### src/rtl/subcarrier_map_pkg.sv
// Shared constants and types for the 802.11a/g subcarrier mapper.
// Bin classes are held as 64-bit masks indexed by IFFT bin number.
package subcarrier_map_pkg;

  localparam int NFFT  = 64;
  localparam int BIN_W = 6;
  localparam logic [BIN_W-1:0] BIN_LAST = BIN_W'(NFFT - 1);

  // Pilot-polarity scrambler state loaded at each frame start
  localparam logic [6:0] DEFAULT_LFSR_SEED = 7'h7F;

  // NULL bins: DC (0) and the guard band 27..37
  localparam logic [NFFT-1:0] NULL_MASK      = 64'h0000_003F_F800_0001;
  // PILOT bins: 7, 21, 43, 57
  localparam logic [NFFT-1:0] PILOT_MASK     = 64'h0200_0800_0020_0080;
  // Base pilot signs: only bin 21 is -1, the other pilots are +1
  localparam logic [NFFT-1:0] PILOT_NEG_MASK = 64'h0000_0000_0020_0000;

  typedef enum logic [1:0] {
    BIN_NULL,
    BIN_PILOT,
    BIN_DATA
  } bin_class_t;

  typedef enum logic [1:0] {
    ST_IDLE,
    ST_MAP,
    ST_FLUSH,
    ST_CLOSE
  } state_t;

  function automatic bin_class_t classify(input logic [BIN_W-1:0] k);
    bin_class_t c;
    if (NULL_MASK[k])       c = BIN_NULL;
    else if (PILOT_MASK[k]) c = BIN_PILOT;
    else                    c = BIN_DATA;
    return c;
  endfunction

  function automatic logic pilot_base_neg(input logic [BIN_W-1:0] k);
    return PILOT_NEG_MASK[k];
  endfunction

endpackage

### src/rtl/subcarrier_map_pilot_lfsr.sv
// Pilot-polarity scrambler, x^7 + x^4 + 1. The output bit is the
// feedback of the current state: 0 selects +1 polarity, 1 selects -1.
module pilot_lfsr #(
  parameter logic [6:0] SEED = 7'h7F
) (
  input  logic clk,
  input  logic rst,
  input  logic load,
  input  logic advance,
  output logic pol_neg
);

  logic [6:0] s;
  logic       fb;

  assign fb      = s[6] ^ s[3];
  assign pol_neg = fb;

  // Reload at frame start, step once per completed symbol
  always_ff @(posedge clk or posedge rst) begin
    if (rst)          s <= SEED;
    else if (load)    s <= SEED;
    else if (advance) s <= {s[5:0], fb};
  end

endmodule

### src/rtl/subcarrier_map.sv
// 802.11a/g subcarrier mapper: 48 data words in, 64 IFFT bins out per
// symbol, with DC/guard nulls and four BPSK pilots inserted.
// Build option SCRAMBLED_PILOT_EN: when defined, pilot polarity follows the
// 127-long scrambler; when undefined, pilots always use the base pattern.
module subcarrier_map
  import subcarrier_map_pkg::*;
#(
  parameter logic signed [15:0] PILOT_AMP = 16'sd8192,
  parameter logic [6:0]         LFSR_SEED = DEFAULT_LFSR_SEED
) (
  input  logic        CLK_I,
  input  logic        RST_I,
  input  logic [31:0] DAT_I,
  input  logic        CYC_I,
  input  logic        STB_I,
  input  logic        WE_I,
  output logic        ACK_O,
  output logic [31:0] DAT_O,
  output logic        CYC_O,
  output logic        STB_O,
  output logic        WE_O,
  input  logic        ACK_I
);

  state_t           state, state_n;
  logic [BIN_W-1:0] bin, bin_n;
  bin_class_t       cls;
  logic             ena;
  logic             out_halt;
  logic             cyc_prev;
  logic [31:0]      dat_n;
  logic [31:0]      bin_word;
  logic             stb_n;
  logic             cyc_n;
  logic             lfsr_load;
  logic             lfsr_adv;
  logic             pol_neg;

  function automatic logic [31:0] pilot_word(input logic neg);
    logic signed [15:0] i_val;
    i_val = neg ? -PILOT_AMP : PILOT_AMP;
    return {i_val, 16'h0000};
  endfunction

  assign ena      = CYC_I & STB_I & WE_I;
  assign out_halt = STB_O & ~ACK_I;
  assign cls      = classify(bin);
  assign ACK_O    = ~out_halt & ena & (state == ST_MAP) & (cls == BIN_DATA);
  assign WE_O     = STB_O;

  // Generated word for non-data bins; DATA bins map to zero during flush
  assign bin_word = (cls == BIN_PILOT) ? pilot_word(pilot_base_neg(bin) ^ pol_neg) : 32'h0;

`ifdef SCRAMBLED_PILOT_EN
  pilot_lfsr #(
    .SEED    (LFSR_SEED)
  ) u_pilot_lfsr (
    .clk     (CLK_I),
    .rst     (RST_I),
    .load    (lfsr_load),
    .advance (lfsr_adv),
    .pol_neg (pol_neg)
  );
`else
  // Fixed +1 polarity; the scrambler controls and seed fold into a constant
  assign pol_neg = 1'b0 & (^{LFSR_SEED, lfsr_load, lfsr_adv});
`endif

  // Next-state, bin walk and output-register load decisions
  always_comb begin
    state_n   = state;
    bin_n     = bin;
    dat_n     = DAT_O;
    stb_n     = STB_O;
    cyc_n     = CYC_O;
    lfsr_load = 1'b0;
    lfsr_adv  = 1'b0;
    unique case (state)
      ST_IDLE: begin
        if (CYC_I && !cyc_prev) begin
          cyc_n     = 1'b1;
          lfsr_load = 1'b1;
          bin_n     = '0;
          state_n   = ST_MAP;
        end
      end
      ST_MAP: begin
        if (!out_halt) begin
          stb_n = 1'b0;
          if (bin == '0) begin
            // A symbol only starts once input data is actually on offer
            if (!CYC_I) begin
              state_n = ST_CLOSE;
            end else if (ena) begin
              stb_n = 1'b1;
              dat_n = 32'h0;
              bin_n = bin + 6'd1;
            end
          end else begin
            if (cls != BIN_DATA) begin
              stb_n    = 1'b1;
              dat_n    = bin_word;
              bin_n    = bin + 6'd1;
              lfsr_adv = (bin == BIN_LAST);
            end else if (ena) begin
              stb_n    = 1'b1;
              dat_n    = DAT_I;
              bin_n    = bin + 6'd1;
              lfsr_adv = (bin == BIN_LAST);
            end
            if (!CYC_I) state_n = ST_FLUSH;
          end
        end
      end
      ST_FLUSH: begin
        if (!out_halt) begin
          stb_n = 1'b1;
          dat_n = bin_word;
          bin_n = bin + 6'd1;
          if (bin == BIN_LAST) begin
            lfsr_adv = 1'b1;
            state_n  = ST_CLOSE;
          end
        end
      end
      ST_CLOSE: begin
        // Drop the frame once the last word is gone
        if (!out_halt) begin
          stb_n   = 1'b0;
          cyc_n   = 1'b0;
          state_n = ST_IDLE;
        end
      end
      default: state_n = ST_IDLE;
    endcase
  end

  // State, bin counter and registered output stage
  always_ff @(posedge CLK_I or posedge RST_I) begin
    if (RST_I) begin
      state    <= ST_IDLE;
      bin      <= '0;
      DAT_O    <= 32'h0;
      STB_O    <= 1'b0;
      CYC_O    <= 1'b0;
      cyc_prev <= 1'b0;
    end else begin
      state    <= state_n;
      bin      <= bin_n;
      DAT_O    <= dat_n;
      STB_O    <= stb_n;
      CYC_O    <= cyc_n;
      cyc_prev <= CYC_I;
    end
  end

endmodule

### config.mk
export PLATFORM = asap7
export DESIGN_NAME = subcarrier_map
export DESIGN_NICKNAME = d
export VERILOG_FILES = /design/src/rtl/subcarrier_map_pkg.sv /design/src/rtl/subcarrier_map_pilot_lfsr.sv /design/src/rtl/subcarrier_map.sv
export SDC_FILE = /design/constraint.sdc
export NUM_CORES = 1
export LEC_CHECK = 0
export BUFFER_PORTS_ARGS = -buffer_cell BUFx2_ASAP7_75t_R
export CAP_MARGIN = 10
export CELL_PAD_IN_SITES_DETAIL_PLACEMENT = 1
export CELL_PAD_IN_SITES_GLOBAL_PLACEMENT = 2
export CORE_UTILIZATION = 30
export CORNER = BC
export CTS_CLUSTER_DIAMETER = 50
export DETAILED_ROUTE_END_ITERATION = 6
export PLACE_DENSITY = 0.78
export SYNTH_ARGS = -nofsm -noshare
export SYNTH_HDL_FRONTEND = slang
export SYNTH_HIERARCHICAL = 1
export SYNTH_MINIMUM_KEEP_SIZE = 0
export SYNTH_SLANG_ARGS = --single-unit
### constraint.sdc
# times in ps, capacitances in fF
create_clock -name CLK_I -period 248 [get_ports CLK_I]
set_input_delay 12.4 -clock CLK_I [delete_from_list [all_inputs] [get_ports CLK_I]]
set_output_delay 12.4 -clock CLK_I [all_outputs]
set_load 0.5 [all_outputs]
* Word level (Yosys, flattened, before mapping)
Memories as Yosys holds them, arrays and structs flattened.
Cells that the tools add are included.
** Word-level totals
- Register bits after elaboration :: 43
- Bits in latches :: 0
- RAM bits :: 0
- ROM bits :: 192
- Bits of input ports :: 38
- Logic and storage cells :: 90
- Memories :: 3
** Cells by class
- Add/subtract/negate cells :: 1
- Multiply operators :: 0
- Div/mod/pow operators :: 0
- $lt $le $gt $ge :: 1
- Eq/ne operators :: 16
- Shift operators :: 0
- Muxes and demuxes :: 42
- Bitwise gates (word level) :: 8
- Reduce and logical (&&, ||, !) cells :: 13
** Memories
- (name not given) :: depth 64, bits a word 1, rd ports 1, clocked after Yosys merged registers in 0, write ports 0, RTL line subcarrier_map_pkg.sv:41 : return PILOT_NEG_MASK[k];
- (name not given) :: depth 64, bits a word 1, rd ports 1, clocked after Yosys merged registers in 0, write ports 0, RTL line subcarrier_map_pkg.sv:35 : else if (PILOT_MASK[k]) c = BIN_PILOT;
- (name not given) :: depth 64, bits a word 1, rd ports 1, clocked after Yosys merged registers in 0, write ports 0, RTL line subcarrier_map_pkg.sv:34 : if (NULL_MASK[k]) c = BIN_NULL;
** Operator list (number)
- 2-to-1 mux 32 bit :: 8
- one-hot mux 32 bit (2 select lines) :: 1
- 2-to-1 mux 6 bit :: 7
- 2-to-1 mux 2 bit :: 10
- one-hot mux 6 bit (3 select lines) :: 1
- 2-to-1 mux 16 bit :: 1
- inequality test 2 bit (second input constant) :: 7
- AND reduction 6 bit :: 2
- 2-to-1 mux 1 bit :: 11
- one-hot mux 2 bit (4 select lines) :: 1
- less-than comparator 6 x 7 -> 1 bit (second input constant) :: 1
- adder 6 x 1 -> 6 bit (second input constant) :: 1
- AND 1 bit :: 6
- equality test 2 bit (second input constant) :: 3
- equality test 6 bit (second input constant) :: 1
- zero test 6 bit :: 1
- inequality test 3 bit (second input constant) :: 2
- nonzero test 3 bit :: 2
- AND reduction 5 bit :: 1
- equality test 2 x 1 -> 1 bit (second input constant) :: 2
- AND reduction 4 bit :: 1
- nonzero test 2 bit :: 2
- inequality test 3 x 2 -> 1 bit (second input constant) :: 1
- one-hot mux 1 bit (3 select lines) :: 1
- 6 further kinds :: 7

* Depth between registers and ports, before layout
Gate-level depths: netlist of the first run.
- Depth in word-level cells :: 10
- Gate-level depth with buffers :: 9
- Mapped depth without buffers :: 7

* Worst setup path after synthesis of the first run
OpenSTA, ideal clock, no wires.
- Path type :: flip-flop to flip-flop
- Start :: register bin[2]
- End :: register DAT_O[29]
- Library setup time :: 15.0 ps
- Data arrival time :: 221.5 ps
- Required time :: 233.0 ps
- Setup slack :: 11.5 ps
- Stages on the path, launching flop included :: 10
- Buffers on the path :: 2
- Cell sequence :: DFFASRHQNx1 BUFx6f AND3x1 AO21x1 AO32x1 AO31x2 AO21x2 BUFx6f OA211x2 AOI21x1
** Between the ends
- Longest elaborated chain between the ends :: 10
- Elaborated cells between the ends (all ways) :: 19
** RTL lines
- start, declared :: RTL line subcarrier_map.sv:26 : logic [BIN_W-1:0] bin, bin_n;
- start signal, assigned :: RTL line subcarrier_map.sv:149 : bin <= bin_n;
- memory read (64 x 1 bit)
- 2-to-1 mux 1 bit (implied by the code) :: RTL line subcarrier_map_pkg.sv:35
- 2-to-1 mux 2 bit :: RTL line subcarrier_map_pkg.sv:35
- 2-to-1 mux 2 bit :: RTL line subcarrier_map_pkg.sv:34
- equality test 2 x 1 -> 1 bit :: RTL line subcarrier_map.sv:52 : assign bin_word = (cls == BIN_PILOT) ? pilot_word(pilot_base_neg(bin) ^ pol_neg) : 32'h0;
- 2-to-1 mux 32 bit :: RTL line subcarrier_map.sv:52
- 2-to-1 mux 32 bit :: RTL line subcarrier_map.sv:100 : if (cls != BIN_DATA) begin
- 2-to-1 mux 32 bit :: RTL line subcarrier_map.sv:90 : if (bin == '0) begin
- 2-to-1 mux 32 bit :: RTL line subcarrier_map.sv:88 : if (!out_halt) begin
- one-hot mux 32 bit (2 select lines) :: RTL line subcarrier_map.sv:78 : unique case (state)
- end signal, assigned :: RTL line subcarrier_map.sv:150 : DAT_O <= dat_n;
- end, declared :: RTL line subcarrier_map.sv:18 : output logic [31:0] DAT_O,
Several ways; a longest one is shown, not always the timed one. The select of a mux whose other input is x is not followed.
A chain may end at the register's enable or synchronous reset.

* Worst setup path in the final report of the first run
- Start :: register bin[1]
- End :: register DAT_O[8]
** Between the ends
- Longest elaborated chain between the ends :: 9
- Elaborated cells between the ends (all ways) :: 16
** RTL lines (RTL line)
- memory read (64 x 1 bit)
- 2-to-1 mux 1 bit (implied by the code) :: subcarrier_map_pkg.sv:35
- 2-to-1 mux 2 bit :: subcarrier_map_pkg.sv:35
- 2-to-1 mux 2 bit :: subcarrier_map_pkg.sv:34
- inequality test 2 bit :: subcarrier_map.sv:100
- 2-to-1 mux 32 bit :: subcarrier_map.sv:100
- 2-to-1 mux 32 bit :: subcarrier_map.sv:90
- 2-to-1 mux 32 bit :: subcarrier_map.sv:88
- one-hot mux 32 bit (2 select lines) :: subcarrier_map.sv:78
Several ways; a longest one is shown, not always the timed one. The select of a mux whose other input is x is not followed.

==> metrics, run 1 <==
slowest CP cell DFFASRHQNx1; area post-placement 45.5 um^2; critical path type flop to flop; Port Buffers 73; Req. time, crit path 278 ps; layout net count 465; Core ar. 118 um^2; post-route cell area 49.9 um^2; RR Startpoint bin[1]; synthesis-to-finish area growth 37.9%; Vias per Instance 6.09; Clock Latency Late Sink 43 ps; startpoint types flop; Least-Margin Pin Slew 135 ps; global placement routability congestion 0.545; Row Count 40; final WL 905 um; register area share after synthesis 45.1%; Rel. slew slack 57.7%; ys flop type DFFASRHQNx1; vias in the first global route 3061; crit path DAT 276 ps; Top Ports 74; Final setup viols 0; status completed; clock buffer depth 2; Filler Cell Count 798; FMAX 4070 MHz; Pwr Density 39500 nW/um^2; Reg2Reg Depth 8; setup TNS 0 ps; average cell area after synthesis 0.137 um^2; n_diodes 0; reg-to-reg endpoint DAT_O[8]; H-tree depth 2; endpoint type of the worst setup path flop; post-DR wirelength/cell 1.78 um; leading cell type in the layout, fill and taps excluded BUFx2; largest net degree at the start of global routing 34; Core Util, Final 42.3%; R2R setup slack 2 ps; Yosys reg bits 43; Synth Cell Area 36.2 um^2; worst vdd ir 11600 uV; Chip Width 13.0 um; clock root cell BUFx4; die footprint 168 um^2; TritonCTS buffer count 5; Critical Path Max Stage Delay 57 ps; Layout Skew 2.66 ps; Antenna Nets Post-Route 0; Pins Over Slew Limit 0; worst min-delay path class input port to async pin; via count 3092; Pre-antenna DRT Iters 4; Initial Utilization 30.7%; P_leak 25.1 nW; Final period util 99.2%; CTS tree done; Total Power 1.97 mW; drt first-iter violations 20; die height 13.0 um; CP Cell Sequence OR2x2 -> AO21x1 -> AO32x1 -> AO31x2 -> AO21x2 -> BUFx6f -> AND4x2 -> AO21x1; Yosys cell types 33; GR Util All Layers 6.45%; worst-path fanout max 8; Top cell by count, worst path AO21x1; Reg clk slew, reported paths 20 ps; fraction of registers with async set or reset after synthesis 100%; Synth Warn # 32; Final Critical Period 246 ps; CTS Sinks 43; share of layout cells above drive strength 1 45.3%; DRC violations left 0; Fin. Hold Viols 0; worst hold slack 0.267 ps; grt ovf 0; first-pass GRT wire length 1.44 mm; cells after synthesis 265; DP Wirelength 657 um; RSZ-0062 raised after global routing yes; Max-Cap Viols 0; most frequent cells in the layout BUFx2, INVx1, DFFASRHQNx1, TIEHIx1, AO21x1
==> Yosys cell counts (2+ instances only) <==
master | number | area, um^2
NOR2x1 | 11 | 0.962
AND2x2 | 4 | 0.350
BUFx6f | 4 | 0.583
AO32x1 | 2 | 0.233
XNOR2x2 | 2 | 0.321
DFFASRHQNx1 | 43 | 16.3
OR2x2 | 4 | 0.350
OAI22x1 | 5 | 0.729
AND4x1 | 10 | 1.02
OR3x1 | 6 | 0.525
AO21x1 | 40 | 3.50
BUFx2 | 5 | 0.365
OAI21x1 | 2 | 0.233
OA211x2 | 2 | 0.233
INVx1 | 46 | 2.01
AND3x1 | 11 | 0.962
NAND2x1 | 5 | 0.437
OA21x2 | 9 | 0.919
AND4x2 | 23 | 2.68
OA22x2 | 2 | 0.292
AOI21x1 | 5 | 0.583
BUFx3 | 13 | 1.14
==> how the worst max path moves through the flow <==
stage	from	to
2_1_floorplan	bin[2]	DAT_O[29]
3_3_place_gp	bin[2]	DAT_O[31]
3_5_place_dp	bin[2]	DAT_O[31]
4_1_cts	bin[1]	DAT_O[4]
5_1_grt	bin[1]	DAT_O[8]
6_report	bin[1]	DAT_O[8]
==> cells by family (layout without fill, tap and decap cells) <==
logic type	Yosys count	after routing	share of synthesized area, %
other	1	43	0.121
buffers and inverters	68	188	11.3
and+or+nand+nor	80	80	22.2
AOI/OAI and AO/OA	70	71	19.9
xor gates and xnor gates	3	3	1.33
DFF	43	43	45.1
==> metrics by stage <==
stage                     std cells  setup slack [ps]
final                           508              2.10
after detailed placement        458             -1.12
after CTS                       501           -0.0713
after global routing            508             -3.74
after floorplan                 307              11.5
after global placement          458              5.20
==> area by class of cell <==
type | instances | area (um^2) | share of cell area [%]
Tap cell | 80 | 2.33 | 4.68
Sequential cell | 43 | 16.3 | 32.7
Inverter | 46 | 2.01 | 4.03
Clock inverter | 1 | 0.0875 | 0.175
Clock buffer | 7 | 0.816 | 1.64
Timing Repair Buffer | 134 | 10.6 | 21.2
Tie cell | 43 | 1.88 | 3.77
Multi-Input combinational cell | 154 | 15.9 | 31.8
==> registers in the layout (all words and copies together), names as in the netlist <==
register / flops
CYC_O: 1
DAT_O: 32
STB_O: 1
bin: 6
cyc_prev: 1
state: 2
==> report_power, final <==
group	internal, mW	switching, mW
registers	0.399	0.0548
logic	0.662	0.683
clock network	0.0833	0.0882
==> critical path, delay by kind of cell, from the launching register on <==
kind	cells	cell delay, ps
compound gates	5	106
buf+inv	1	19
flops	1	57
simple gates	2	48
==> layer usage <==
layer	global-route usage (%)	wire length, um	up-vias
M1	-	-	1185
M3	13.6	448	157
M5	1.75	35	0
M7	0	0	-
M6	0	0	0
M2	14.4	347	1704
M4	1.63	73	46
==> what timing repair did <==
action	4_1_cts	5_1_grt
resized for setup	2	10
hold buffers	34	1
setup endpoints to repair	31	32
setup buffers	1	3
pin swaps	0	18
endpoints found under the hold margin	32	1
gates cloned	0	3
(Power assumes the default switching activity.)
==> run 2: changes to the inputs <==
Settings changed: PLACE_DENSITY 0.78 to 0.81.
Clock period 248 ps to 220 ps, I/O delays scaled along.
==> metrics, run 2 (same netlist as run 1, synthesis figures left out) <==
status finished, violations left; failing checks negative setup slack; crit path DAT 234 ps (-42 ps); die footprint 168 um^2 (unchanged); layout net count 503 (+8.2%); Hold Path Depth 4; first-pass GRT wire length 1.54 mm (+7.2%); leading cell type in the layout, fill and taps excluded BUFx2; FMAX 4080 MHz; most frequent cells in the layout BUFx2, INVx1, DFFASRHQNx1, TIEHIx1, AO21x1; Max-Cap Viols 0 (unchanged); RR Startpoint bin[2]; CTS Sinks 43 (unchanged); worst-path fanout max 6 (-2); Final period util 111%; TritonCTS buffer count 5 (unchanged); Fin. Hold Viols 0 (unchanged); Port Buffers 73 (unchanged); Least-Margin Pin Slew 123 ps (-12.1 ps); global placement routability congestion 0.539 (-1.1%); Core ar. 118 um^2 (unchanged); M2 WL 372 um (+7.2%); Top Ports 74 (unchanged); DR WL M4 81 um (+11%); grt ovf 0 (unchanged); WHS Endpoint DAT_O[19]; startpoint types flop; drt first-iter violations 38 (+90%); vias in the first global route 3242 (+5.9%); post-DR wirelength/cell 1.82 um (+2.2%); Row Count 40 (unchanged); clock root cell BUFx4; clock buffer depth 2 (unchanged); Rel. slew slack 61.5% (+3.8 points); synthesis-to-finish area growth 48.8%; Vias per Instance 6.04 (-0.76%); WL M3 495 um (+10%); P_leak 28.5 nW (+14%); largest net degree at the start of global routing 44 (+29%); via count 3298 (+6.7%); Pre-antenna DRT Iters 4 (unchanged); Pwr Density 47200 nW/um^2 (+19%); Reg2Reg Depth 8 (unchanged); Req. time, crit path 209 ps (-69 ps); endpoint type of the worst setup path primary output; pre-CTS WS -16.6 ps (-15.5 ps); Clock Latency Late Sink 44 ps (about the same); share of layout cells above drive strength 1 51.1% (+5.7 points); Final Critical Period 245 ps; n_diodes 0 (unchanged); Antenna Nets Post-Route 0 (unchanged); final WL 994 um (+9.8%); Largest register FFs 32 (unchanged); Worst Slack Setup Final -25.2 ps (-27.3 ps); critical hold path startpoint DAT_I[19]; Initial Utilization 30.7% (unchanged); R2R setup slack -22 ps (-24 ps); Chip Width 13.0 um (unchanged); worst vdd ir 15600 uV (+35%); CTS tree done; Layout Skew 4.05 ps (+1.40 ps); H-tree depth 2 (unchanged); Pins Over Slew Limit 0 (unchanged); Total Power 2.54 mW (+29%); DRC violations left 0 (unchanged); die height 13.0 um (unchanged); Reg with most FFs DAT_O; critical path type flop to primary output; largest registers DAT_O (32), bin (6), state (2); GR Util All Layers 7.04% (+0.59 points); RSZ-0062 raised after global routing yes; DP Wirelength 673 um (+2.4%); Reg clk slew, reported paths 21 ps (about the same); reg-to-reg endpoint DAT_O[9]; worst min-delay path class input port to flop; Final setup viols 40 (+40)
run 2: area by class of cell:
class	count	area (um^2)
Sequential cell	43	16.3
Clock buffer	7	0.816
Inverter	46	2.04
Tap cell	80	2.33
Clock inverter	1	0.0875
Fill cell	820	64.0
Timing Repair Buffer	173	14.3
Tie cell	43	1.88
Multi-Input combinational cell	153	16.1
run 2: worst max-delay path, stage by stage (launching register included):
cell	delay (ps)
DFFASRHQNx1	60
OR2x2	22
AO21x1	16
AO32x1	23
AO31x2	19
BUFx6f	14
INVx2	4
AND4x1	19
BUFx3	13
run 2: power breakdown:
part	total (mW)	switching, mW	internal, mW
clock	0.195	0.101	0.0940
sequential	0.512	0.0618	0.450
combinational	1.83	0.854	0.980
run 2: worst max-delay path by stage:
stage	endpoint	slack, ps	start	cells after the start
after global placement	DAT_O[0]	-10	bin[1]	8
after floorplan	DAT_O[29]	-16	bin[2]	9
after global routing	ACK_O	-30	bin[2]	8
after CTS	ACK_O	-23	bin[2]	8
final	ACK_O	-25	bin[2]	8
after detailed placement	DAT_O[21]	-17	bin[1]	8
run 2: what timing repair did:
action | in CTS | in global routing
cloned | 5 | 1
gates resized for setup | 21 | 5
setup buffers | 9 | 5
hold buffers | 43 | 5
endpoints found under the setup margin | 39 | 40
hold endpoints to repair | 34 | 5
pin swaps | 46 | 18
run 2: per-layer routing:
metal  up-vias  GRT usage, %  share of wire [%]
M6           0             0                  0
M4          50          1.87                8.1
M5           2          2.00                4.5
M7           -             0                  0
M2        1821          15.4                 37
M1        1259             -                  -
M3         166          15.0                 50
run 2: through the flow:
step           hold slack, ps  setup TNS [ps]  util, %  instance area [um^2]  cells
2_1_floorplan            1.03            -431        -                  38.1    307
3_3_place_gp             16.6            -268     39.8                  46.8    470
3_5_place_dp             16.5            -470     39.8                  46.8    470
4_1_cts                0.0272            -688     44.8                  52.8    535
5_1_grt                0.0637            -902     45.7                  53.8    546
6_report                 1.04            -754     45.7                  53.8    546
